This design was run with modified .lib files in place of the original ASAP7 PDK's. Gate delays, capacitances and power were changed (see the excerpt below), so these are not the results of the original ASAP7. The PDK's .lef, .gds and wire RC files are unchanged.

===== src/rtl/complemento_pkg.sv =====
// Shared encodings for the bit-serial complement unit: operand modes and FSM states.
package complemento_pkg;

   localparam logic [1:0] MODE_PASS = 2'b00;
   localparam logic [1:0] MODE_ONES = 2'b01;
   localparam logic [1:0] MODE_TWOS = 2'b10;
   localparam logic [1:0] MODE_ABS  = 2'b11;

   typedef enum logic [1:0] {
      ST_IDLE  = 2'b00,
      ST_SHIFT = 2'b01,
      ST_DONE  = 2'b10
   } state_t;

   // Initial {invert, carry} for the serial cell; abs negates only negative operands.
   function automatic logic [1:0] seed_inv_carry(input logic [1:0] mode, input logic msb);
      logic [1:0] seed;
      seed = 2'b00;
      case (mode)
         MODE_PASS: seed = 2'b00;
         MODE_ONES: seed = 2'b10;
         MODE_TWOS: seed = 2'b11;
         default:   seed = {msb, msb};
      endcase
      return seed;
   endfunction

endpackage


===== src/rtl/complemento_serial_if.sv =====
// Operand and result valid/ready channels of the bit-serial complement unit.
interface complemento_serial_if #(parameter int unsigned WIDTH = 6);

   logic             in_valid;
   logic             in_ready;
   logic [WIDTH-1:0] in_data;
   logic [1:0]       in_mode;
   logic             out_valid;
   logic             out_ready;
   logic [WIDTH-1:0] out_data;
   logic             out_ovf;
   logic             out_zero;

   modport master (
      output in_valid, in_data, in_mode, out_ready,
      input  in_ready, out_valid, out_data, out_ovf, out_zero
   );

   modport slave (
      input  in_valid, in_data, in_mode, out_ready,
      output in_ready, out_valid, out_data, out_ovf, out_zero
   );

endinterface


===== src/rtl/complemento_bit_cell.sv =====
// One complement/carry stage: optional inversion followed by a half-adder with the running carry.
module complemento_bit_cell (
   input  logic b,
   input  logic inv,
   input  logic cin,
   output logic r,
   output logic cout
);

   logic t;

   assign t    = b ^ inv;
   assign r    = t ^ cin;
   assign cout = t & cin;

endmodule


===== src/rtl/complemento_serial.sv =====
// Bit-serial pass/ones'/two's/abs unit: one operand bit per clock, LSB first, through a single cell.
module complemento_serial
   import complemento_pkg::*;
#(
   parameter int unsigned WIDTH = 6
) (
   input  logic               clk,
   input  logic               rst_n,
   complemento_serial_if.slave bus
);

   localparam int unsigned      CNT_W   = $clog2(WIDTH + 1);
   localparam logic [WIDTH-1:0] MIN_NEG = {1'b1, {(WIDTH-1){1'b0}}};

   state_t state_q, state_d;

   logic             accept, shift_en, last_bit;
   logic [WIDTH-1:0] op_q, res_q, res_next;
   logic [CNT_W-1:0] cnt_q;
   logic             inv_q, carry_q, ovf_pend_q;
   logic             r_bit, cout_bit;

   logic             in_ready_q, out_valid_q, out_ovf_q, out_zero_q;
   logic [WIDTH-1:0] out_data_q;

   // State register
   always_ff @(posedge clk or negedge rst_n) begin
      if (!rst_n) state_q <= ST_IDLE;
      else        state_q <= state_d;
   end

   // Next-state logic
   always_comb begin
      state_d = state_q;
      unique case (state_q)
         ST_IDLE:  if (bus.in_valid)                  state_d = ST_SHIFT;
         ST_SHIFT: if (cnt_q == CNT_W'(WIDTH - 1))    state_d = ST_DONE;
         ST_DONE:  if (bus.out_ready)                 state_d = ST_IDLE;
         default:                                     state_d = ST_IDLE;
      endcase
   end

   // Datapath controls decoded from the current state
   always_comb begin
      accept   = 1'b0;
      shift_en = 1'b0;
      last_bit = 1'b0;
      unique case (state_q)
         ST_IDLE:  accept   = bus.in_valid;
         ST_SHIFT: begin
            shift_en = 1'b1;
            last_bit = (cnt_q == CNT_W'(WIDTH - 1));
         end
         ST_DONE:  ;
         default:  ;
      endcase
   end

   complemento_bit_cell u_cell (
      .b    (op_q[0]),
      .inv  (inv_q),
      .cin  (carry_q),
      .r    (r_bit),
      .cout (cout_bit)
   );

   assign res_next = {r_bit, res_q[WIDTH-1:1]};

   // Operand/result shift registers, carry and bit counter
   always_ff @(posedge clk or negedge rst_n) begin
      if (!rst_n) begin
         op_q       <= '0;
         res_q      <= '0;
         cnt_q      <= '0;
         inv_q      <= 1'b0;
         carry_q    <= 1'b0;
         ovf_pend_q <= 1'b0;
      end else if (accept) begin
         op_q             <= bus.in_data;
         res_q            <= '0;
         cnt_q            <= '0;
         {inv_q, carry_q} <= seed_inv_carry(bus.in_mode, bus.in_data[WIDTH-1]);
         ovf_pend_q       <= ((bus.in_mode == MODE_TWOS) || (bus.in_mode == MODE_ABS))
                             && (bus.in_data == MIN_NEG);
      end else if (shift_en) begin
         op_q    <= op_q >> 1;
         res_q   <= res_next;
         carry_q <= cout_bit;
         cnt_q   <= cnt_q + CNT_W'(1);
      end
   end

   // Registered handshake outputs follow the next state; result and flags load on entry to DONE
   always_ff @(posedge clk or negedge rst_n) begin
      if (!rst_n) begin
         in_ready_q  <= 1'b1;
         out_valid_q <= 1'b0;
         out_data_q  <= '0;
         out_ovf_q   <= 1'b0;
         out_zero_q  <= 1'b0;
      end else begin
         in_ready_q  <= (state_d == ST_IDLE);
         out_valid_q <= (state_d == ST_DONE);
         if (last_bit) begin
            out_data_q <= res_next;
            out_ovf_q  <= ovf_pend_q;
            out_zero_q <= (res_next == '0);
         end
      end
   end

   assign bus.in_ready  = in_ready_q;
   assign bus.out_valid = out_valid_q;
   assign bus.out_data  = out_data_q;
   assign bus.out_ovf   = out_ovf_q;
   assign bus.out_zero  = out_zero_q;

endmodule


===== src/flat_wrapper.sv =====
// flat-port wrapper written by rule: the top's interface ports become plain ports
module complemento_serial_flat import complemento_pkg::*;
#(
   parameter int unsigned WIDTH = 6
)
  (clk, rst_n, bus_in_valid, bus_in_data, bus_in_mode, bus_out_ready, bus_in_ready, bus_out_valid, bus_out_data, bus_out_ovf, bus_out_zero);
  complemento_serial_if #(.WIDTH(WIDTH)) bus_i ();
  input  logic clk;
  input  logic rst_n;
  input wire logic [$bits(bus_i.in_valid)-1:0] bus_in_valid;
  input wire logic [$bits(bus_i.in_data)-1:0] bus_in_data;
  input wire logic [$bits(bus_i.in_mode)-1:0] bus_in_mode;
  input wire logic [$bits(bus_i.out_ready)-1:0] bus_out_ready;
  output wire logic [$bits(bus_i.in_ready)-1:0] bus_in_ready;
  output wire logic [$bits(bus_i.out_valid)-1:0] bus_out_valid;
  output wire logic [$bits(bus_i.out_data)-1:0] bus_out_data;
  output wire logic [$bits(bus_i.out_ovf)-1:0] bus_out_ovf;
  output wire logic [$bits(bus_i.out_zero)-1:0] bus_out_zero;
  assign bus_i.in_valid = bus_in_valid;
  assign bus_i.in_data = bus_in_data;
  assign bus_i.in_mode = bus_in_mode;
  assign bus_i.out_ready = bus_out_ready;
  assign bus_in_ready = bus_i.in_ready;
  assign bus_out_valid = bus_i.out_valid;
  assign bus_out_data = bus_i.out_data;
  assign bus_out_ovf = bus_i.out_ovf;
  assign bus_out_zero = bus_i.out_zero;
  complemento_serial #(.WIDTH(WIDTH)) u_core (.clk(clk), .rst_n(rst_n), .bus(bus_i));
endmodule

===== config.mk =====
export PLATFORM = asap7
export DESIGN_NAME = complemento_serial_flat
export DESIGN_NICKNAME = d
export VERILOG_FILES = /design/src/rtl/complemento_pkg.sv /design/src/rtl/complemento_serial_if.sv /design/src/rtl/complemento_bit_cell.sv /design/src/rtl/complemento_serial.sv /design/src/flat_wrapper.sv
export SDC_FILE = /design/constraint.sdc
export NUM_CORES = 1
export LEC_CHECK = 0
export BC_NLDM_LIB_FILES = /design/modified/asap7sc7p5t_AO_RVT_FF_nldm_211120.lib /design/modified/asap7sc7p5t_INVBUF_RVT_FF_nldm_220122.lib /design/modified/asap7sc7p5t_OA_RVT_FF_nldm_211120.lib /design/modified/asap7sc7p5t_SIMPLE_RVT_FF_nldm_211120.lib /design/modified/asap7sc7p5t_SEQ_RVT_FF_nldm_220123.lib
export BUFFER_PORTS_ARGS = -buffer_cell BUFx2_ASAP7_75t_R
export CAP_MARGIN = 40
export CORE_ASPECT_RATIO = 0.75
export CORE_MARGIN = 2.5
export CORE_UTILIZATION = 51
export CORNER = BC
export CTS_CLUSTER_SIZE = 14
export DETAILED_ROUTE_END_ITERATION = 8
export PLACE_DENSITY = 0.79
export REMOVE_ABC_BUFFERS = 1
export SYNTH_ARGS = -nofsm -noshare
export SYNTH_HDL_FRONTEND = slang
export SYNTH_SLANG_ARGS = --single-unit

===== constraint.sdc =====
# times in ps, capacitances in fF
create_clock -name clk -period 120 [get_ports clk]
set_input_delay 24 -clock clk [delete_from_list [all_inputs] [get_ports clk]]
set_output_delay 24 -clock clk [all_outputs]
set_load 1 [all_outputs]

===== asap7_excerpts/config.mk =====
# Excerpt of asap7/config.mk
# The design's config.mk overrides what is set with ?=.
export DONT_USE_CELLS          = *x1p*_ASAP7* *xp*_ASAP7*
export DONT_USE_CELLS          += SDF* ICG*
export PLACE_DENSITY ?= 0.60
export MIN_ROUTING_LAYER       ?= M2
export MIN_CLK_ROUTING_LAYER   ?= M4
export MAX_ROUTING_LAYER       ?= M7

===== asap7_excerpts/tech.lef =====
# Excerpt of asap7/lef/asap7_tech_1x_201209.lef
LAYER M1
  TYPE ROUTING ;
  DIRECTION VERTICAL ;
  PITCH 0.036 ;
  WIDTH 0.018 ;
END M1
LAYER M2
  TYPE ROUTING ;
  DIRECTION HORIZONTAL ;
  WIDTH 0.018 ;
  PITCH 0.045 0.036 ;
END M2
LAYER M3
  TYPE ROUTING ;
  DIRECTION VERTICAL ;
  PITCH 0.036 ;
  WIDTH 0.018 ;
END M3
LAYER M4
  TYPE ROUTING ;
  DIRECTION HORIZONTAL ;
  PITCH 0.048 ;
  WIDTH 0.024 ;
END M4
LAYER M5
  TYPE ROUTING ;
  DIRECTION VERTICAL ;
  PITCH 0.048 ;
  WIDTH 0.024 ;
END M5
LAYER M6
  TYPE ROUTING ;
  DIRECTION HORIZONTAL ;
  PITCH 0.064 ;
  WIDTH 0.032 ;
END M6
LAYER M7
  TYPE ROUTING ;
  DIRECTION VERTICAL ;
  PITCH 0.064 ;
  WIDTH 0.032 ;
  TYPE ROUTING ;
  DIRECTION VERTICAL ;
END M7
# Excerpt of asap7/lef/asap7sc7p5t_28_R_1x_220121a.lef
SITE asap7sc7p5t
  CLASS CORE ;
  SIZE 0.054 BY 0.270 ;
END asap7sc7p5t

===== asap7_excerpts/setRC.tcl =====
# Excerpt of asap7/setRC.tcl
# Resistance in kohm and capacitance in fF, per um of wire. Final timing uses extracted values instead.
set_layer_rc -layer M2 -resistance 4.62311E-02 -capacitance 1.84542E-01
set_layer_rc -layer M3 -resistance 3.63251E-02 -capacitance 1.53955E-01
set_layer_rc -layer M4 -resistance 2.03083E-02 -capacitance 1.89434E-01
set_layer_rc -layer M5 -resistance 1.93005E-02 -capacitance 1.71593E-01
set_layer_rc -layer M6 -resistance 1.18619E-02 -capacitance 1.76146E-01
set_layer_rc -layer M7 -resistance 1.25311E-02 -capacitance 1.47030E-01
set_wire_rc -signal -resistance 3.23151E-02 -capacitance 1.73323E-01
set_wire_rc -clock -resistance 5.13971E-02 -capacitance 1.44549E-01

===== asap7_excerpts/modified/cells.lib =====
/* modified .lib: these are not the original PDK's values */
/* An excerpt, not the whole library; the values are the modified ones that the flow read. Cells:
   for some kinds of gate, the type with the most total area after synthesis of run 1. It also
   covers part of the worst setup path after synthesis of run 1. Some of that path's arcs have their
   delay table, with only the index points near the path's slews and loads. Further tables are
   examples, with their first few index points only. All files have the units and conditions of the
   first. Other cells, attributes and tables are omitted. */
/* /design/modified/asap7sc7p5t_AO_RVT_FF_nldm_211120.lib (modified) */
library (asap7sc7p5t_AO_RVT_FF_nldm_211120) {
  delay_model : table_lookup;
  capacitive_load_unit (1,ff);
  leakage_power_unit : "1pW";
  time_unit : "1ps";
  voltage_unit : "1V";
  input_threshold_pct_fall : 50;
  input_threshold_pct_rise : 50;
  nom_voltage : 0.77;
  output_threshold_pct_fall : 50;
  output_threshold_pct_rise : 50;
  slew_lower_threshold_pct_fall : 10;
  slew_lower_threshold_pct_rise : 10;
  slew_upper_threshold_pct_fall : 90;
  slew_upper_threshold_pct_rise : 90;
  lu_table_template (delay_template_7x7_x1) {
    variable_1 : input_net_transition;
    variable_2 : total_output_net_capacitance;
  }
  power_lut_template (power_template_7x7_x1) {
    variable_1 : input_transition_time;
    variable_2 : total_output_net_capacitance;
  }
  cell (AO21x1_ASAP7_75t_R) {
    area : 0.08748;
    leakage_power () {
      value : 70.533;
    }
    pin (Y) {
      direction : output;
      function : "(A1 * A2) + (B)";
      timing () {
        related_pin : "A1";
        timing_sense : positive_unate;
        timing_type : combinational;
        cell_rise (delay_template_7x7_x1) {
          index_1 ("5, 10, 20");
          index_2 ("0.72, 1.44");
          values ( \
            "7.99858, 9.47414", \
            "8.5681, 10.0461", \
            "9.51106, 11.0161" \
          );
        }
      }
      internal_power () {
        related_pin : "B";
        when : "(!A1 * !A2)";
        rise_power (power_template_7x7_x1) {
          index_1 ("5, 10");
          index_2 ("0.72, 1.44");
          values ( \
            "0.206775, 0.216502", \
            "0.196846, 0.204851" \
          );
        }
      }
    }
    pin (A1) {
      direction : input;
      capacitance : 0.626208;
    }
    pin (A2) {
      direction : input;
      capacitance : 0.640515;
    }
    pin (B) {
      direction : input;
      capacitance : 0.640808;
    }
  }
}
/* /design/modified/asap7sc7p5t_INVBUF_RVT_FF_nldm_220122.lib (modified) */
library (asap7sc7p5t_INVBUF_RVT_FF_nldm_211120) {
  lu_table_template (delay_template_7x7_x1) {
    variable_1 : input_net_transition;
    variable_2 : total_output_net_capacitance;
  }
  power_lut_template (power_template_7x7_x1) {
    variable_1 : input_transition_time;
    variable_2 : total_output_net_capacitance;
  }
  cell (BUFx6f_ASAP7_75t_R) {
    area : 0.1458;
    leakage_power () {
      value : 289.632;
    }
    pin (Y) {
      direction : output;
      function : "A";
      timing () {
        related_pin : "A";
        timing_sense : positive_unate;
        timing_type : combinational;
        cell_rise (delay_template_7x7_x1) {
          index_1 ("20, 40, 80");
          index_2 ("5.76, 11.52, 23.04");
          values ( \
            "15.8101, 18.53, 23.5759", \
            "19.0847, 21.8728, 26.9169", \
            "23.3707, 26.2519, 31.3039" \
          );
        }
      }
    }
    pin (A) {
      direction : input;
      capacitance : 1.93308;
    }
  }
  cell (INVx1_ASAP7_75t_R) {
    area : 0.04374;
    leakage_power () {
      value : 43.3795;
    }
    pin (Y) {
      direction : output;
      function : "!A";
      internal_power () {
        related_pin : "A";
        rise_power (power_template_7x7_x1) {
          index_1 ("5, 10");
          index_2 ("0.72, 1.44");
          values ( \
            "0.202948, 0.209018", \
            "0.195404, 0.199057" \
          );
        }
      }
    }
    pin (A) {
      direction : input;
      capacitance : 0.738413;
    }
  }
  cell (INVx3_ASAP7_75t_R) {
    area : 0.0729;
    pin (Y) {
      direction : output;
      function : "!A";
      timing () {
        related_pin : "A";
        timing_sense : negative_unate;
        timing_type : combinational;
        cell_rise (delay_template_7x7_x1) {
          index_1 ("10, 20, 40");
          index_2 ("2.88, 5.76, 11.52");
          values ( \
            "6.22976, 8.55988, 13.0316", \
            "8.14482, 11.2014, 15.9427", \
            "10.8885, 15.0016, 21.2285" \
          );
        }
      }
    }
    pin (A) {
      direction : input;
      capacitance : 2.11621;
    }
  }
}
/* /design/modified/asap7sc7p5t_OA_RVT_FF_nldm_211120.lib (modified) */
library (asap7sc7p5t_OA_RVT_FF_nldm_211120) {
  lu_table_template (delay_template_7x7_x1) {
    variable_1 : input_net_transition;
    variable_2 : total_output_net_capacitance;
  }
  cell (OA21x2_ASAP7_75t_R) {
    area : 0.10206;
    pin (Y) {
      direction : output;
      function : "(A1 * B) + (A2 * B)";
      timing () {
        related_pin : "A2";
        timing_sense : positive_unate;
        timing_type : combinational;
        cell_rise (delay_template_7x7_x1) {
          index_1 ("10, 20");
          index_2 ("1.44, 2.88, 5.76");
          values ( \
            "16.4267, 18.9403, 23.2627", \
            "19.1256, 21.6327, 25.9571" \
          );
        }
      }
    }
    pin (A1) {
      direction : input;
      capacitance : 0.674009;
    }
    pin (A2) {
      direction : input;
      capacitance : 0.706854;
    }
    pin (B) {
      direction : input;
      capacitance : 0.69359;
    }
  }
  cell (OAI21x1_ASAP7_75t_R) {
    area : 0.11664;
    leakage_power () {
      value : 100.732;
    }
    pin (Y) {
      direction : output;
      function : "(!A1 * !A2) + (!B)";
    }
    pin (A1) {
      direction : input;
      capacitance : 1.35074;
    }
    pin (A2) {
      direction : input;
      capacitance : 1.17602;
    }
    pin (B) {
      direction : input;
      capacitance : 1.50299;
    }
  }
}
/* /design/modified/asap7sc7p5t_SIMPLE_RVT_FF_nldm_211120.lib (modified) */
library (asap7sc7p5t_SIMPLE_RVT_FF_nldm_250407) {
  lu_table_template (delay_template_7x7) {
    variable_1 : input_net_transition;
    variable_2 : total_output_net_capacitance;
  }
  cell (AND3x1_ASAP7_75t_R) {
    area : 0.08748;
    cell_leakage_power : 88.3408;
    leakage_power () {
      value : 88.3408;
    }
    pin (Y) {
      direction : output;
      function : "(A * B * C)";
    }
    pin (A) {
      direction : input;
      capacitance : 0.908118;
    }
    pin (B) {
      direction : input;
      capacitance : 0.851301;
    }
    pin (C) {
      direction : input;
      capacitance : 0.89713;
    }
  }
  cell (AND5x2_ASAP7_75t_R) {
    area : 0.2916;
    pin (Y) {
      direction : output;
      function : "(A * B * C * D * E)";
      timing () {
        related_pin : "A";
        timing_sense : positive_unate;
        timing_type : combinational;
        cell_rise (delay_template_7x7) {
          index_1 ("10, 20");
          index_2 ("5.76, 11.52, 23.04");
          values ( \
            "28.7148, 37.349, 52.6965", \
            "31.0839, 39.694, 55.0755" \
          );
        }
      }
    }
    pin (A) {
      direction : input;
      capacitance : 1.51042;
    }
    pin (B) {
      direction : input;
      capacitance : 1.44365;
    }
    pin (C) {
      direction : input;
      capacitance : 1.48784;
    }
    pin (D) {
      direction : input;
      capacitance : 1.44156;
    }
    pin (E) {
      direction : input;
      capacitance : 1.42526;
    }
  }
  cell (NAND2x1_ASAP7_75t_R) {
    area : 0.08748;
    cell_leakage_power : 69.3717;
    leakage_power () {
      value : 69.3717;
    }
    pin (Y) {
      direction : output;
      function : "(!A) + (!B)";
      timing () {
        related_pin : "A";
        timing_sense : negative_unate;
        timing_type : combinational;
        cell_rise (delay_template_7x7) {
          index_1 ("5, 10");
          index_2 ("0.72, 1.44, 2.88");
          values ( \
            "5.58356, 7.02518, 9.8275", \
            "6.76367, 8.2139, 11.0353" \
          );
        }
      }
    }
    pin (A) {
      direction : input;
      capacitance : 1.42425;
    }
    pin (B) {
      direction : input;
      capacitance : 1.42633;
    }
  }
  cell (NOR2x1_ASAP7_75t_R) {
    area : 0.08748;
    cell_leakage_power : 29.3587;
    leakage_power () {
      value : 29.3587;
    }
    pin (Y) {
      direction : output;
      function : "(!A * !B)";
      timing () {
        related_pin : "A";
        timing_sense : negative_unate;
        timing_type : combinational;
        cell_rise (delay_template_7x7) {
          index_1 ("5, 10");
          index_2 ("0.72, 1.44, 2.88");
          values ( \
            "4.87375, 6.23068, 8.88466", \
            "5.74918, 7.14942, 9.81667" \
          );
        }
      }
    }
    pin (A) {
      direction : input;
      capacitance : 1.37269;
    }
    pin (B) {
      direction : input;
      capacitance : 1.39128;
    }
  }
  cell (OR3x1_ASAP7_75t_R) {
    area : 0.08748;
    cell_leakage_power : 47.3244;
    leakage_power () {
      value : 47.3244;
    }
    pin (Y) {
      direction : output;
      function : "(A) + (B) + (C)";
      timing () {
        related_pin : "A";
        timing_sense : positive_unate;
        timing_type : combinational;
        cell_rise (delay_template_7x7) {
          index_1 ("5, 10, 20");
          index_2 ("0.72, 1.44");
          values ( \
            "8.98698, 10.8595", \
            "10.253, 12.1279", \
            "11.9822, 13.8841" \
          );
        }
      }
    }
    pin (A) {
      direction : input;
      capacitance : 0.640621;
    }
    pin (B) {
      direction : input;
      capacitance : 0.600923;
    }
    pin (C) {
      direction : input;
      capacitance : 0.633343;
    }
  }
  cell (TIEHIx1_ASAP7_75t_R) {
    area : 0.04374;
    cell_leakage_power : 0.657283;
    leakage_power () {
      value : 0.657283;
    }
    pin (H) {
      direction : output;
      function : "1";
    }
  }
  cell (XNOR2x2_ASAP7_75t_R) {
    area : 0.16038;
    cell_leakage_power : 192.956;
    leakage_power () {
      value : 192.956;
    }
    pin (Y) {
      direction : output;
      function : "(A * B) + (!A * !B)";
      timing () {
        related_pin : "A";
        timing_sense : non_unate;
        timing_type : combinational;
        cell_rise (delay_template_7x7) {
          index_1 ("5, 10");
          index_2 ("1.44, 2.88");
          values ( \
            "11.4044, 12.6515", \
            "12.0399, 13.2899" \
          );
        }
      }
    }
    pin (A) {
      direction : input;
      capacitance : 1.37444;
    }
    pin (B) {
      direction : input;
      capacitance : 1.28821;
    }
  }
}
/* /design/modified/asap7sc7p5t_SEQ_RVT_FF_nldm_220123.lib (modified) */
library (asap7sc7p5t_SEQ_RVT_FF_nldm_220123) {
  lu_table_template (delay_template_7x7) {
    variable_1 : input_net_transition;
    variable_2 : total_output_net_capacitance;
  }
  power_lut_template (passive_power_template_7x1) {
    variable_1 : input_transition_time;
  }
  cell (DFFASRHQNx1_ASAP7_75t_R) {
    area : 0.37908;
    leakage_power () {
      value : 190.671;
    }
    pin (QN) {
      direction : output;
      function : "IQN";
      timing () {
        related_pin : "CLK";
        timing_sense : non_unate;
        timing_type : rising_edge;
        cell_fall (delay_template_7x7) {
          index_1 ("5, 10, 20");
          index_2 ("1.44, 2.88, 5.76, 11.52");
          values ( \
            "22.2424, 25.7161, 31.0144, 39.5591", \
            "23.0878, 26.562, 31.8587, 40.4031", \
            "24.6256, 28.1045, 33.4015, 41.9444" \
          );
        }
      }
    }
    pin (CLK) {
      direction : input;
      capacitance : 0.674224;
      internal_power () {
        when : "(!D * !RESETN * !SETN * !QN)";
        rise_power (passive_power_template_7x1) {
          index_1 ("5, 10, 20");
          values ( \
            "0.538545, 0.530753, 0.523205" \
          );
        }
      }
    }
    pin (D) {
      direction : input;
      capacitance : 0.835395;
    }
    pin (RESETN) {
      direction : input;
      capacitance : 1.0759;
    }
    pin (SETN) {
      direction : input;
      capacitance : 1.56038;
    }
    ff (IQN,IQNN) {
      clear : "!SETN";
      clocked_on : "CLK";
      next_state : "!D";
      preset : "!RESETN";
    }
  }
}

# results with the modified .lib
# ---- After elaboration in Yosys (flattened, before gate mapping)
# Cells that the tools add are included.
dict set report word_totals {
  ff_bits 30
  in_bits 12
  output_inout_bits 10
  word_cells 47
}
dict set report op_classes {
  n_addsub 1
  eq_ne 8
  n_mux 16
  n_bitwise 3
  reduce_logical 7
}
# cell count
set op_table {}
lappend op_table {{2-to-1 mux 6 bit} 4}
lappend op_table {{case mux 2 bit (3 select lines)} 2}
lappend op_table {{== test 2 bit, second input constant} 4}
lappend op_table {{== test 6 bit, second input constant} 1}
lappend op_table {{zero test 2 bit} 3}
lappend op_table {{zero test 6 bit} 1}
lappend op_table {{2-to-1 mux 2 bit} 3}
lappend op_table {{2-to-1 mux 3 bit} 2}
lappend op_table {{2-to-1 mux 1 bit} 5}
lappend op_table {{== test 2 x 1 -> 1 bit, second input constant} 2}
lappend op_table {{adder 3 x 1 -> 3 bit, second input constant} 1}
lappend op_table {{== test 3 bit, second input constant} 1}
lappend op_table {{nonzero test 2 bit} 1}
lappend op_table {{XOR 1 bit} 2}
lappend op_table {{bitwise AND 1 bit} 1}
lappend op_table {{logical AND 1 bit} 1}
lappend op_table {{logical OR 1 bit} 1}

# ---- Logic depth before layout (Yosys ltp)
# Gate-level depths: netlist of run 1.
dict set report depth {
  word_depth 4
  mapped_depth 5
  depth_no_buf 4
}

# ---- Modules after synthesis
# From an unflattened synthesis of run 1, not the netlist that was laid out.
dict set report unflattened {
  hier_cells 134
  hier_area_um2 20.120
}
# mod instances cells_per_inst area_each_um2 seq_area_each_um2
set modules_own_cells {}
lappend modules_own_cells {complemento_serial 1 131 19.654 10.614}
lappend modules_own_cells {complemento_bit_cell 1 3 0.467 0.000}

# ---- Worst setup path after synthesis of run 1
# No wires, ideal clock.
dict set report synth_timing {
  path_type {register to register}
  start {reg u_core.state_q[0]}
  end {reg u_core.out_data_q[0] (netlist: u_core.bus.out_data[0])}
  setup_time_ps 8.1
  arrival_time_ps 111.6
  t_required_ps 111.9
  setup_slack_ps 0.3
  stages_incl_launch_ff 5
  n_path_buf 1
  synth_period_minus_slack_ps 119.7
  cell_sequence {DFFASRHQNx1 INVx3 AND5x2 BUFx6f OA21x2}
}
dict set report synth_via {
  elab_chain_len 2
}
# item line_no
set synth_rtl {}
lappend synth_rtl {{start, declared} complemento_serial.sv:15} ;# state_t state_q, state_d;
lappend synth_rtl {{start signal, assigned} complemento_serial.sv:29} ;# else state_q <= state_d;
lappend synth_rtl {{== test 2 x 1 -> 1 bit} complemento_serial.sv:48} ;# unique case (state_q)
lappend synth_rtl {{2-to-1 mux 1 bit} complemento_serial.sv:48}
lappend synth_rtl {{end signal, assigned} complemento_serial.sv:105} ;# out_data_q <= res_next;
lappend synth_rtl {{end, declared} complemento_serial.sv:24} ;# logic [WIDTH-1:0] out_data_q;
# No other way between the ends.
# A chain may end at the register's enable or synchronous reset.

# ---- The excerpt's cells in the synthesized netlist of run 1
# lib_cell count total_area_um2
set synth_cell_usage {}
lappend synth_cell_usage {DFFASRHQNx1 28 10.614}
lappend synth_cell_usage {AO21x1 11 0.962}
lappend synth_cell_usage {INVx1 22 0.962}
lappend synth_cell_usage {OAI21x1 8 0.933}
lappend synth_cell_usage {NAND2x1 9 0.787}
lappend synth_cell_usage {OA21x2 7 0.714}
lappend synth_cell_usage {OR3x1 6 0.525}
lappend synth_cell_usage {AND3x1 4 0.350}
lappend synth_cell_usage {XNOR2x2 2 0.321}
lappend synth_cell_usage {AND5x2 1 0.292}
lappend synth_cell_usage {NOR2x1 2 0.175}
lappend synth_cell_usage {BUFx6f 1 0.146}
lappend synth_cell_usage {INVx3 1 0.073}
lappend synth_cell_usage {TIEHIx1 1 0.044}
lappend synth_cell_usage {{other types (14)} 27 2.770}
lappend synth_cell_usage {total 130 19.668}

# ---- Cell delays on the worst setup path before layout of run 1
# No wires, ideal clock.
dict set report synth_path_start {
  path_type {register to register}
  launch_clock_arrival_ps 0.0
}
# lib_cell pins edges input_slew_ps fanout output_load_fF arc_delay_ps
set synth_path_arcs {}
lappend synth_path_arcs {DFFASRHQNx1 CLK->QN rise->fall 0.0 5 5.40 29.5}
lappend synth_path_arcs {INVx3 A->Y fall->rise 21.3 8 7.12 12.6}
lappend synth_path_arcs {AND5x2 A->Y rise->rise 16.3 6 8.48 34.3}
lappend synth_path_arcs {BUFx6f A->Y rise->rise 31.0 10 9.22 19.3}
lappend synth_path_arcs {OA21x2 A2->Y rise->rise 12.3 1 0.84 16.0}
dict set report synth_capture {
  arrival_time_ps 111.6
  t_required_ps 111.9
  setup_slack_ps 0.3
}

# results with the modified .lib
==> results.py, run 1 <==
metrics = {
    "placement": {
        "dp_hpwl_um": 321,
        "portBuffers": 21,
        "place_area_um2": 24.3,
        "routabilityCongestion": 0.495,
    },
    "power": {
        "p_leak_nw": 12.7,
        "power_mw": 2.42,
        "powerDensity_nw_per_um2": 94200,
        "ir_drop_uv": 23800,
    },
    "final_layout": {
        "final_area_um2": 25.6,
        "drive_gt1_share_pct": 35.5,
        "synthToLayoutAreaGrowth_pct": 30.4,
        "post-route-util_pct": 70.1,
        "fillers": 194,
        "layout_common_cells": "28 x BUFx2, 28 x DFFASRHQNx1, 28 x TIEHIx1",
        "nets": 213,
        "insertedDiodeCount": 0,
    },
    "flow_run": {
        "cap_violations": 0,
    },
    "timing": {
        "setup_viol": 7,
        "whs_ps": 2.89,
        "final-max-slew-violation-count": 0,
        "tightest_slew_ps": 38.3,
        "relSlewSlack_pct": 88.0,
        "hold_viol": 0,
        "clock_skew_ps": 3.82,
        "min_period_ps": 125,
        "setup_ws_ps": -4.57,
        "rsz0062_at_grt": "yes",
        "fin_setup_tns_ps": -26.8,
        "fmax_mhz": 8030,
        "period_share_pct": 104,
    },
    "logic_synthesis": {
        "synth_cell_types": 28,
        "postSynthAreaPerCell_um2": 0.151,
        "synth-seq-cells": 28,
        "syn_area_um2": 19.7,
        "ys_seq_area_share_pct": 54.0,
        "syn_inst": 130,
        "ys_warn_count": 1,
    },
    "outcome": {
        "status": "complete, but fails checks",
        "violations": "setup timing",
    },
    "floorplan": {
        "io_pins": 22,
        "rows": 19,
        "start_util_pct": 53.8,
        "die_w_um": 12.2,
        "die_area_um2": 126,
        "die_y_um": 10.4,
        "coreArea_um2": 36.6,
    },
    "min_path": {
        "hold_path_end": "u_core.op_q[5]",
        "min_from": "bus_in_data[5]",
        "whs_path_depth": 3,
        "hold_class": "input port to flip-flop",
    },
    "clocking": {
        "cts-root-buf": "BUFx2",
        "cts_tree": "done",
        "htreeDepth": 1,
        "cts-buffers-inserted": 3,
        "clockBufferDepth": 2,
        "clk_pin_slew_worst_paths_ps": 38,
        "clock_latency_ps": 39,
        "cts_sinks": 28,
    },
    "global_routing": {
        "grt_usage_pct": 3.78,
        "grt_max_degree": 16,
        "grt_pass1_wl_um": 641,
        "gr-total-overflow": 0,
        "grt_pass1_vias": 1376,
    },
    "detailed_routing": {
        "vias_per_cell": 6.11,
        "drt_first_pass_iters": 4,
        "ant_nets": 0,
        "drc": 0,
        "drt-total-wl_um": 402,
        "m2_length_um": 140,
        "dr.first_iter.drc_count": 57,
        "m3_length_um": 194,
        "dr_total_vias": 1455,
        "wire_per_inst_um": 1.69,
        "wl_m4_um": 34,
    },
    "setup_path": {
        "reg2reg_depth": 5,
        "required_ps": 151,
        "crit_type": "flip-flop to flip-flop",
        "critical_path_arrival_ps": 155,
        "crit_path_start_kind": "flip-flop",
        "r2r_slack_ps": -5,
        "r2r-start": "u_core.bus.out_valid",
        "r2r_end": "u_core.res_q[2]",
        "cp_max_fo": 7,
        "endpoint_kind": "flip-flop",
    },
}
metrics by stage:
stage	cells	setup slack (ps)
floorplan	154	-30.2
global placement	224	6.13
detailed placement	224	3.35
CTS	236	-4.83
global route	238	-7.91
finish	238	-4.57
flip-flops by register name (all words and copies together), names as in the netlist, 3 cells and up:
| register | count |
|---|---|
| u_core.bus.out_data | 6 |
| u_core.op_q | 6 |
| u_core.cnt_q | 3 |
| u_core.res_q | 5 |
layer usage:
metal  global-route usage (%)  share of wire (%)
M2                       7.90                 35
M5                       1.43                8.2
M7                          0                  0
M3                       7.62                 48
M6                          0                  0
M4                       1.44                8.5
layout make-up:
class                   instances  area, um^2  area share [%]
tie cells                      28        1.22            4.78
flip-flops and latches         28        10.6            41.4
clock buffers                   4       0.394            1.53
repair buffers                 42        3.48            13.6
multi-input cells              73        7.67            29.9
well taps                      38        1.11            4.32
inverters                      25        1.15            4.49
cells in the mapped netlist (all sizes together):
cell type	count	share of area, %
DFFASRHQN	28	54
INV	25	5.9
AO21	11	4.9
NAND2	9	4.0
OR3	9	4.2
OAI21	8	4.7
OA21	7	3.6
AND3	4	1.8
AND2	3	1.3
AND4	3	1.6
BUF	3	1.6
OR2	3	1.3
AO221	2	1.5
AO22	2	1.3
AO32	2	1.2
NOR2	2	0.89
OA211	2	1.2
XNOR2	2	1.6
AND5	1	1.5
AOI21	1	0.59
OR4	1	0.52
OR5	1	0.59
TIEHI	1	0.22
logic make-up after synthesis:
logic type / count (synthesis) / synth area share [%]
other: 1 / 0.222
AO/OA/AOI/OAI: 35 / 19.1
XOR/XNOR: 2 / 1.63
AND/OR/NAND/NOR: 36 / 17.7
flip-flops: 28 / 54.0
buffers and inverters: 28 / 7.41
critical path, stage by stage (launching register included):
cell and delay, ps:
DFFASRHQNx1 29, BUFx3 18, AND3x4 22, BUFx3 16
OR3x2 23, OAI21x1 6
power breakdown:
group	internal, mW	switching (mW)
clock network	0.117	0.130
logic	0.681	0.466
registers	0.892	0.131
total	1.69	0.726
how the worst max path moves through the flow:
stage,cells after the start,end,startpoint
finish,5,u_core.res_q[2],u_core.bus.out_valid
floorplan,4,u_core.ovf_pend_q,u_core.bus.out_valid
detailed placement,5,u_core.ovf_pend_q,bus_in_valid
global placement,5,u_core.ovf_pend_q,bus_in_valid
CTS,3,bus_out_valid,u_core.bus.out_valid
global route,3,bus_out_valid,u_core.bus.out_valid
timing repair:
item                                    in CTS  in global routing
resized for setup                            3                  1
hold buffers                                 5                  0
setup buffers                                2                  2
pin swaps                                    0                  1
hold endpoints to repair                     6                  0
endpoints found under the setup margin       1                 16
gates cloned                                 1                  0
No activity file was read; power rests on OpenSTA's default activity.
==> inputs of run 2 (changes only) <==
- RECOVER_POWER: default -> 100
# results with the modified .lib
==> run 2 against run 1 <==
The flow still finishes with violations (setup timing). Routed wire length did not move. Die area did not move. Maximum frequency rose by 0.15%. Final cell count did not move. Non-clock buffer count did not move. Worst setup slack improved by 0.19 ps. First-iteration DRC count rose by 3.5%. Power fell by 0.59%. Largest power group unchanged.
==> results.py, run 2 (synthesis gave the netlist of run 1 again) <==
metrics = {
    "outcome": {
        "status": "complete, but fails checks",
        "violations": "setup timing",
    },
    "global_routing": {
        "grt_util_m4_pct": 1.44,
        "grt_pass1_vias": 1376,
        "gr-total-overflow": 0,
        "grt_max_degree": 16,
        "grtUsagem2_pct": 7.90,
        "m3_usage_pct": 7.62,
        "grt-busiest-layer": "M2",
        "grt_usage_pct": 3.78,
        "grt_pass1_wl_um": 641,
    },
    "timing": {
        "tightest_slew_ps": 54.9,
        "setup_viol": 7,
        "hold_viol": 0,
        "final-max-slew-violation-count": 0,
        "clock_skew_ps": 3.81,
        "setup_ws_ps": -4.38,
        "min_period_ps": 124,
        "relSlewSlack_pct": 82.8,
        "period_share_pct": 104,
        "rsz0062_at_grt": "yes",
        "fmax_mhz": 8040,
    },
    "clocking": {
        "clock_latency_ps": 39,
        "cts_tree": "done",
        "cts-root-buf": "BUFx2",
        "cts_sinks": 28,
        "cts-buffers-inserted": 3,
        "clockBufferDepth": 2,
        "htreeDepth": 1,
        "clk_pin_slew_worst_paths_ps": 38,
    },
    "flow_run": {
        "cap_violations": 0,
    },
    "setup_path": {
        "cp_max_fo": 7,
        "crit_buf_inv": 2,
        "crit_path_start_kind": "flip-flop",
        "critical_path_arrival_ps": 155,
        "crit_cells": 5,
        "crit_chain": "BUFx3, AND3x4, BUFx3, OR3x2, OAI21x1",
        "worst_path_max_delay_cell": "DFFASRHQNx1",
        "slowest_delay_ps": 29,
        "cpLargestDelayFamily": "simple AND/OR/NAND/NOR gates",
        "endpoint_kind": "flip-flop",
        "reg2reg_depth": 5,
        "required_ps": 151,
        "crit_type": "flip-flop to flip-flop",
        "crit_top_cell": "BUFx3",
    },
    "detailed_routing": {
        "dr_total_vias": 1453,
        "vias_per_cell": 6.11,
        "drt_first_pass_iters": 4,
        "dr.first_iter.drc_count": 59,
        "drc": 0,
        "wire_per_inst_um": 1.69,
        "drt-total-wl_um": 402,
        "ant_nets": 0,
    },
    "power": {
        "power_mw": 2.40,
        "powerDensity_nw_per_um2": 94200,
        "power.share.clock_pct": 10.3,
        "seqPwrFrac_pct": 42.6,
        "combinationalPowerShare_pct": 47.2,
        "p_sw_share_pct": 30.2,
        "p_leak_nw": 12.5,
        "ir_drop_uv": 23700,
        "switchingPower_mw": 0.725,
        "p_int_mw": 1.68,
    },
    "final_layout": {
        "synthToLayoutAreaGrowth_pct": 29.7,
        "multi_input_area_um2": 7.67,
        "nets": 213,
        "insertedDiodeCount": 0,
        "drive_gt1_share_pct": 35.5,
        "final_common_cell": "BUFx2",
        "post-route-util_pct": 69.7,
        "regArea_um2": 10.6,
        "fillers": 198,
        "fin_cells": 238,
        "layout_common_cells": "34 x BUFx2, 28 x DFFASRHQNx1, 28 x TIEHIx1",
    },
    "floorplan": {
        "start_util_pct": 53.8,
        "io_pins": 22,
        "die_w_um": 12.2,
        "die_y_um": 10.4,
        "die_area_um2": 126,
        "coreArea_um2": 36.6,
        "rows": 19,
    },
    "placement": {
        "placed_cells": 224,
        "dp_hpwl_um": 321,
        "routabilityCongestion": 0.495,
        "portBuffers": 21,
        "pre_cts_ws_ps": 3.35,
    },
    "min_path": {
        "whs_path_depth": 3,
        "hold_class": "input port to flip-flop",
    },
}
-- run 2: changes by cell type in the layout (fill, tap and decap cells not counted) --
cell	change
BUFx3	-5
BUFx2	+6
BUFx6f	-1
-- run 2: final timing paths --
check                                      from             endpoint  slack [ps]
setup / recovery           u_core.bus.out_valid      u_core.res_q[2]          -4
hold / removal                   bus_in_data[5]       u_core.op_q[5]           3
setup reg to reg           u_core.bus.out_valid      u_core.res_q[2]          -4
hold reg to reg               u_core.ovf_pend_q    u_core.ovf_pend_q          27
max in group asynchronous                 rst_n      u_core.cnt_q[0]          68
min in group asynchronous                 rst_n  u_core.bus.in_ready           8
-- run 2: cell type report --
type	count	area share, %
timing repair buffer	42	13.1
tap	38	4.35
clock buffer	4	1.54
sequential	28	41.6
inverter	25	4.52
multi-input combinational	73	30.1
tie	28	4.80
-- run 2: repair_timing --
item / 4_1_cts / 5_1_grt
gates cloned: 1 / 0
pin swaps: 0 / 1
hold endpoints to repair: 6 / 0
setup endpoints to repair: 1 / 16
setup buffers: 2 / 2
resized for setup: 3 / 1
hold buffers: 5 / 0
-- run 2: worst register-to-register path, stage delays in order, from the launching register on --
cell and delay, ps:
DFFASRHQNx1 29, BUFx3 18, AND3x4 22, BUFx3 16, OR3x2 24, OAI21x1 6
-- run 2: metal layers --
layer	wire length, um	part of all wire [%]
M3	194	48
M2	140	35
M7	0	0
M6	0	0
M4	34	8.5
M5	33	8.2
-- run 2: power by group through the flow --
stage	clock (mW)	sequential [mW]	combinational, mW
after global placement	0	1.04	1.06
final	0.246	1.02	1.13
after detailed placement	0	1.05	1.08
after floorplan	0	1.04	0.782
after global routing	0.257	1.03	1.17
after CTS	0.249	1.03	1.12
-- run 2: per-stage QoR --
stage	hold slack [ps]	instance area [um^2]	setup TNS, ps
floorplan	9.81	20.5	-63.2
global placement	25.9	24.3	0
detailed placement	26.3	24.3	0
CTS	1.78	25.5	-25.8
global route	1.15	25.5	-52.7
finish	2.90	25.5	-25.8
==> inputs of run 3 (changes only) <==
- REMOVE_ABC_BUFFERS: 1 -> default
# results with the modified .lib
==> run 3 against run 2 <==
The run still ends with setup timing unresolved. Critical path type unchanged. Clock skew increased by 1.2 ps. Non-clock buffer count decreased by 2. Global-route usage increased by 0.075 points. Worst hold slack got worse by 1.5 ps. Largest power group unchanged. Cell area about the same. Largest cell class unchanged.
==> results.py, run 3 (synthesis gave the netlist of run 1 again) <==
metrics = {
    "outcome": {
        "status": "complete, but fails checks",
        "violations": "setup timing",
    },
    "placement": {
        "place_area_um2": 24.1,
        "portBuffers": 21,
        "placed_cells": 222,
        "routabilityCongestion": 0.516,
        "dp_hpwl_um": 305,
    },
    "final_layout": {
        "final_area_um2": 25.5,
        "fin_cells": 236,
        "nets": 211,
        "layout_common_cells": "30 x BUFx2, 28 x DFFASRHQNx1, 28 x TIEHIx1",
        "fillers": 195,
        "final_common_cell": "BUFx2",
        "synthToLayoutAreaGrowth_pct": 29.7,
        "insertedDiodeCount": 0,
        "drive_gt1_share_pct": 34.8,
    },
    "timing": {
        "min_period_ps": 125,
        "hold_viol": 0,
        "fmax_mhz": 8010,
        "rsz0062_at_grt": "yes",
        "relSlewSlack_pct": 86.3,
        "fin_setup_tns_ps": -25.3,
        "clock_skew_ps": 4.97,
        "setup_ws_ps": -4.86,
        "period_share_pct": 104,
        "final-max-slew-violation-count": 0,
        "tightest_slew_ps": 43.9,
        "setup_viol": 10,
    },
    "floorplan": {
        "io_pins": 22,
        "coreArea_um2": 36.6,
        "start_util_pct": 53.8,
        "die_y_um": 10.4,
        "die_area_um2": 126,
        "rows": 19,
        "die_w_um": 12.2,
    },
    "setup_path": {
        "required_ps": 149,
        "crit_type": "flip-flop to flip-flop",
        "cpLargestDelayFamily": "simple AND/OR/NAND/NOR gates",
        "cp_max_fo": 4,
        "crit_chain": "BUFx3, AND3x4, INVx1, OR5x1, OAI21x1",
        "reg2reg_depth": 5,
        "crit_path_start_kind": "flip-flop",
        "r2r-start": "u_core.bus.out_valid",
        "worst_path_max_delay_cell": "DFFASRHQNx1",
        "critical_path_arrival_ps": 154,
        "r2r_slack_ps": -5,
        "slowest_delay_ps": 30,
        "crit_buf_inv": 2,
        "endpoint_kind": "flip-flop",
        "r2r_end": "u_core.ovf_pend_q",
    },
    "clocking": {
        "cts-root-buf": "BUFx2",
        "cts_sinks": 28,
        "clockBufferDepth": 2,
        "clk_pin_slew_worst_paths_ps": 39,
        "clock_latency_ps": 40,
        "cts-buffers-inserted": 3,
        "htreeDepth": 1,
        "cts_tree": "done",
    },
    "min_path": {
        "hold_class": "input port to flip-flop",
        "hold_path_end": "u_core.op_q[5]",
        "whs_path_depth": 3,
        "min_from": "bus_in_data[5]",
    },
    "flow_run": {
        "cap_violations": 0,
    },
    "detailed_routing": {
        "drt-total-wl_um": 390,
        "dr_total_vias": 1438,
        "vias_per_cell": 6.09,
        "dr.first_iter.drc_count": 15,
        "drt_first_pass_iters": 3,
        "wire_per_inst_um": 1.65,
        "drc": 0,
        "ant_nets": 0,
    },
    "global_routing": {
        "grt_max_degree": 16,
        "gr-total-overflow": 0,
        "grt_usage_pct": 3.86,
        "grt_pass1_wl_um": 648,
        "grt_pass1_vias": 1338,
    },
    "power": {
        "powerDensity_nw_per_um2": 94000,
        "ir_drop_uv": 22500,
        "p_leak_nw": 12.7,
    },
}
## run 3: cell types whose count changed in the layout (fill, tap and decap cells not counted)
| cell | before | now |
|---|---|---|
| BUFx6f | 2 | 4 |
| BUFx2 | 34 | 30 |
| INVx3 | 1 | 2 |
| INVx2 | 2 | 1 |
## run 3: worst max-delay path by stage
| stage | startpoint | to | slack (ps) | cells after the start |
|---|---|---|---|---|
| floorplan | u_core.state_q[0] | u_core.bus.out_data[0] | 0.3 | 4 |
| finish | u_core.bus.out_valid | u_core.ovf_pend_q | -5 | 5 |
| global route | u_core.bus.out_valid | bus_out_valid | -8 | 3 |
| CTS | u_core.bus.out_valid | bus_out_valid | -5 | 3 |
| global placement | u_core.state_q[0] | u_core.bus.out_ovf | 5 | 4 |
| detailed placement | bus_in_valid | u_core.inv_q | 4 | 5 |
## run 3: power breakdown
part	internal [mW]	leakage (nW)	total, mW	switching [mW]
Sequential	0.892	3.15	1.03	0.134
Combinational	0.673	9.29	1.13	0.454
Clock	0.117	0.314	0.245	0.129
## run 3: what timing repair did
action                     in CTS  in global routing
cloned                          2                  0
pin swaps                       3                  7
setup endpoints to repair       4                 17
gates resized for setup         8                  3
hold buffers                    3                  0
setup buffers                   4                  1
hold endpoints to repair       11                  0
## run 3: routing by layer
metal	track usage [%]	vias up	routed length [um]
M7	0	-	0
M2	8.56	782	135
M6	0	0	0
M5	1.43	0	23
M4	1.91	17	50
M1	-	542	-
M3	7.03	97	182
## run 3: final cells by class
type	count	area [um^2]	share of cell area, %
sequential	28	10.6	41.6
inverter	25	1.17	4.57
tap	38	1.11	4.34
clock buffer	4	0.394	1.54
multi-input combinational	73	7.67	30.1
tie	28	1.22	4.80
timing repair buffer	40	3.34	13.1
## run 3: worst min-delay path, delay by kind of cell
family / cells / cell delay [ps]
AOI/OAI and AO/OA: 1 / 7
buffers and inverters: 2 / 19
## run 3: through the flow
| step | utilization (%) | setup slack (ps) | hold slack, ps | power [mW] |
|---|---|---|---|---|
| 6_report | 69.8 | -4.86 | 1.39 | 2.40 |
| 5_1_grt | 69.8 | -8.03 | 1.45 | 2.46 |
| 4_1_cts | 69.4 | -4.64 | 1.70 | 2.39 |
| 3_5_place_dp | 65.9 | 4.23 | 26.6 | 2.09 |
| 3_3_place_gp | 65.9 | 5.08 | 26.8 | 2.08 |
| 2_1_floorplan | - | 0.296 | 9.81 | 1.84 |
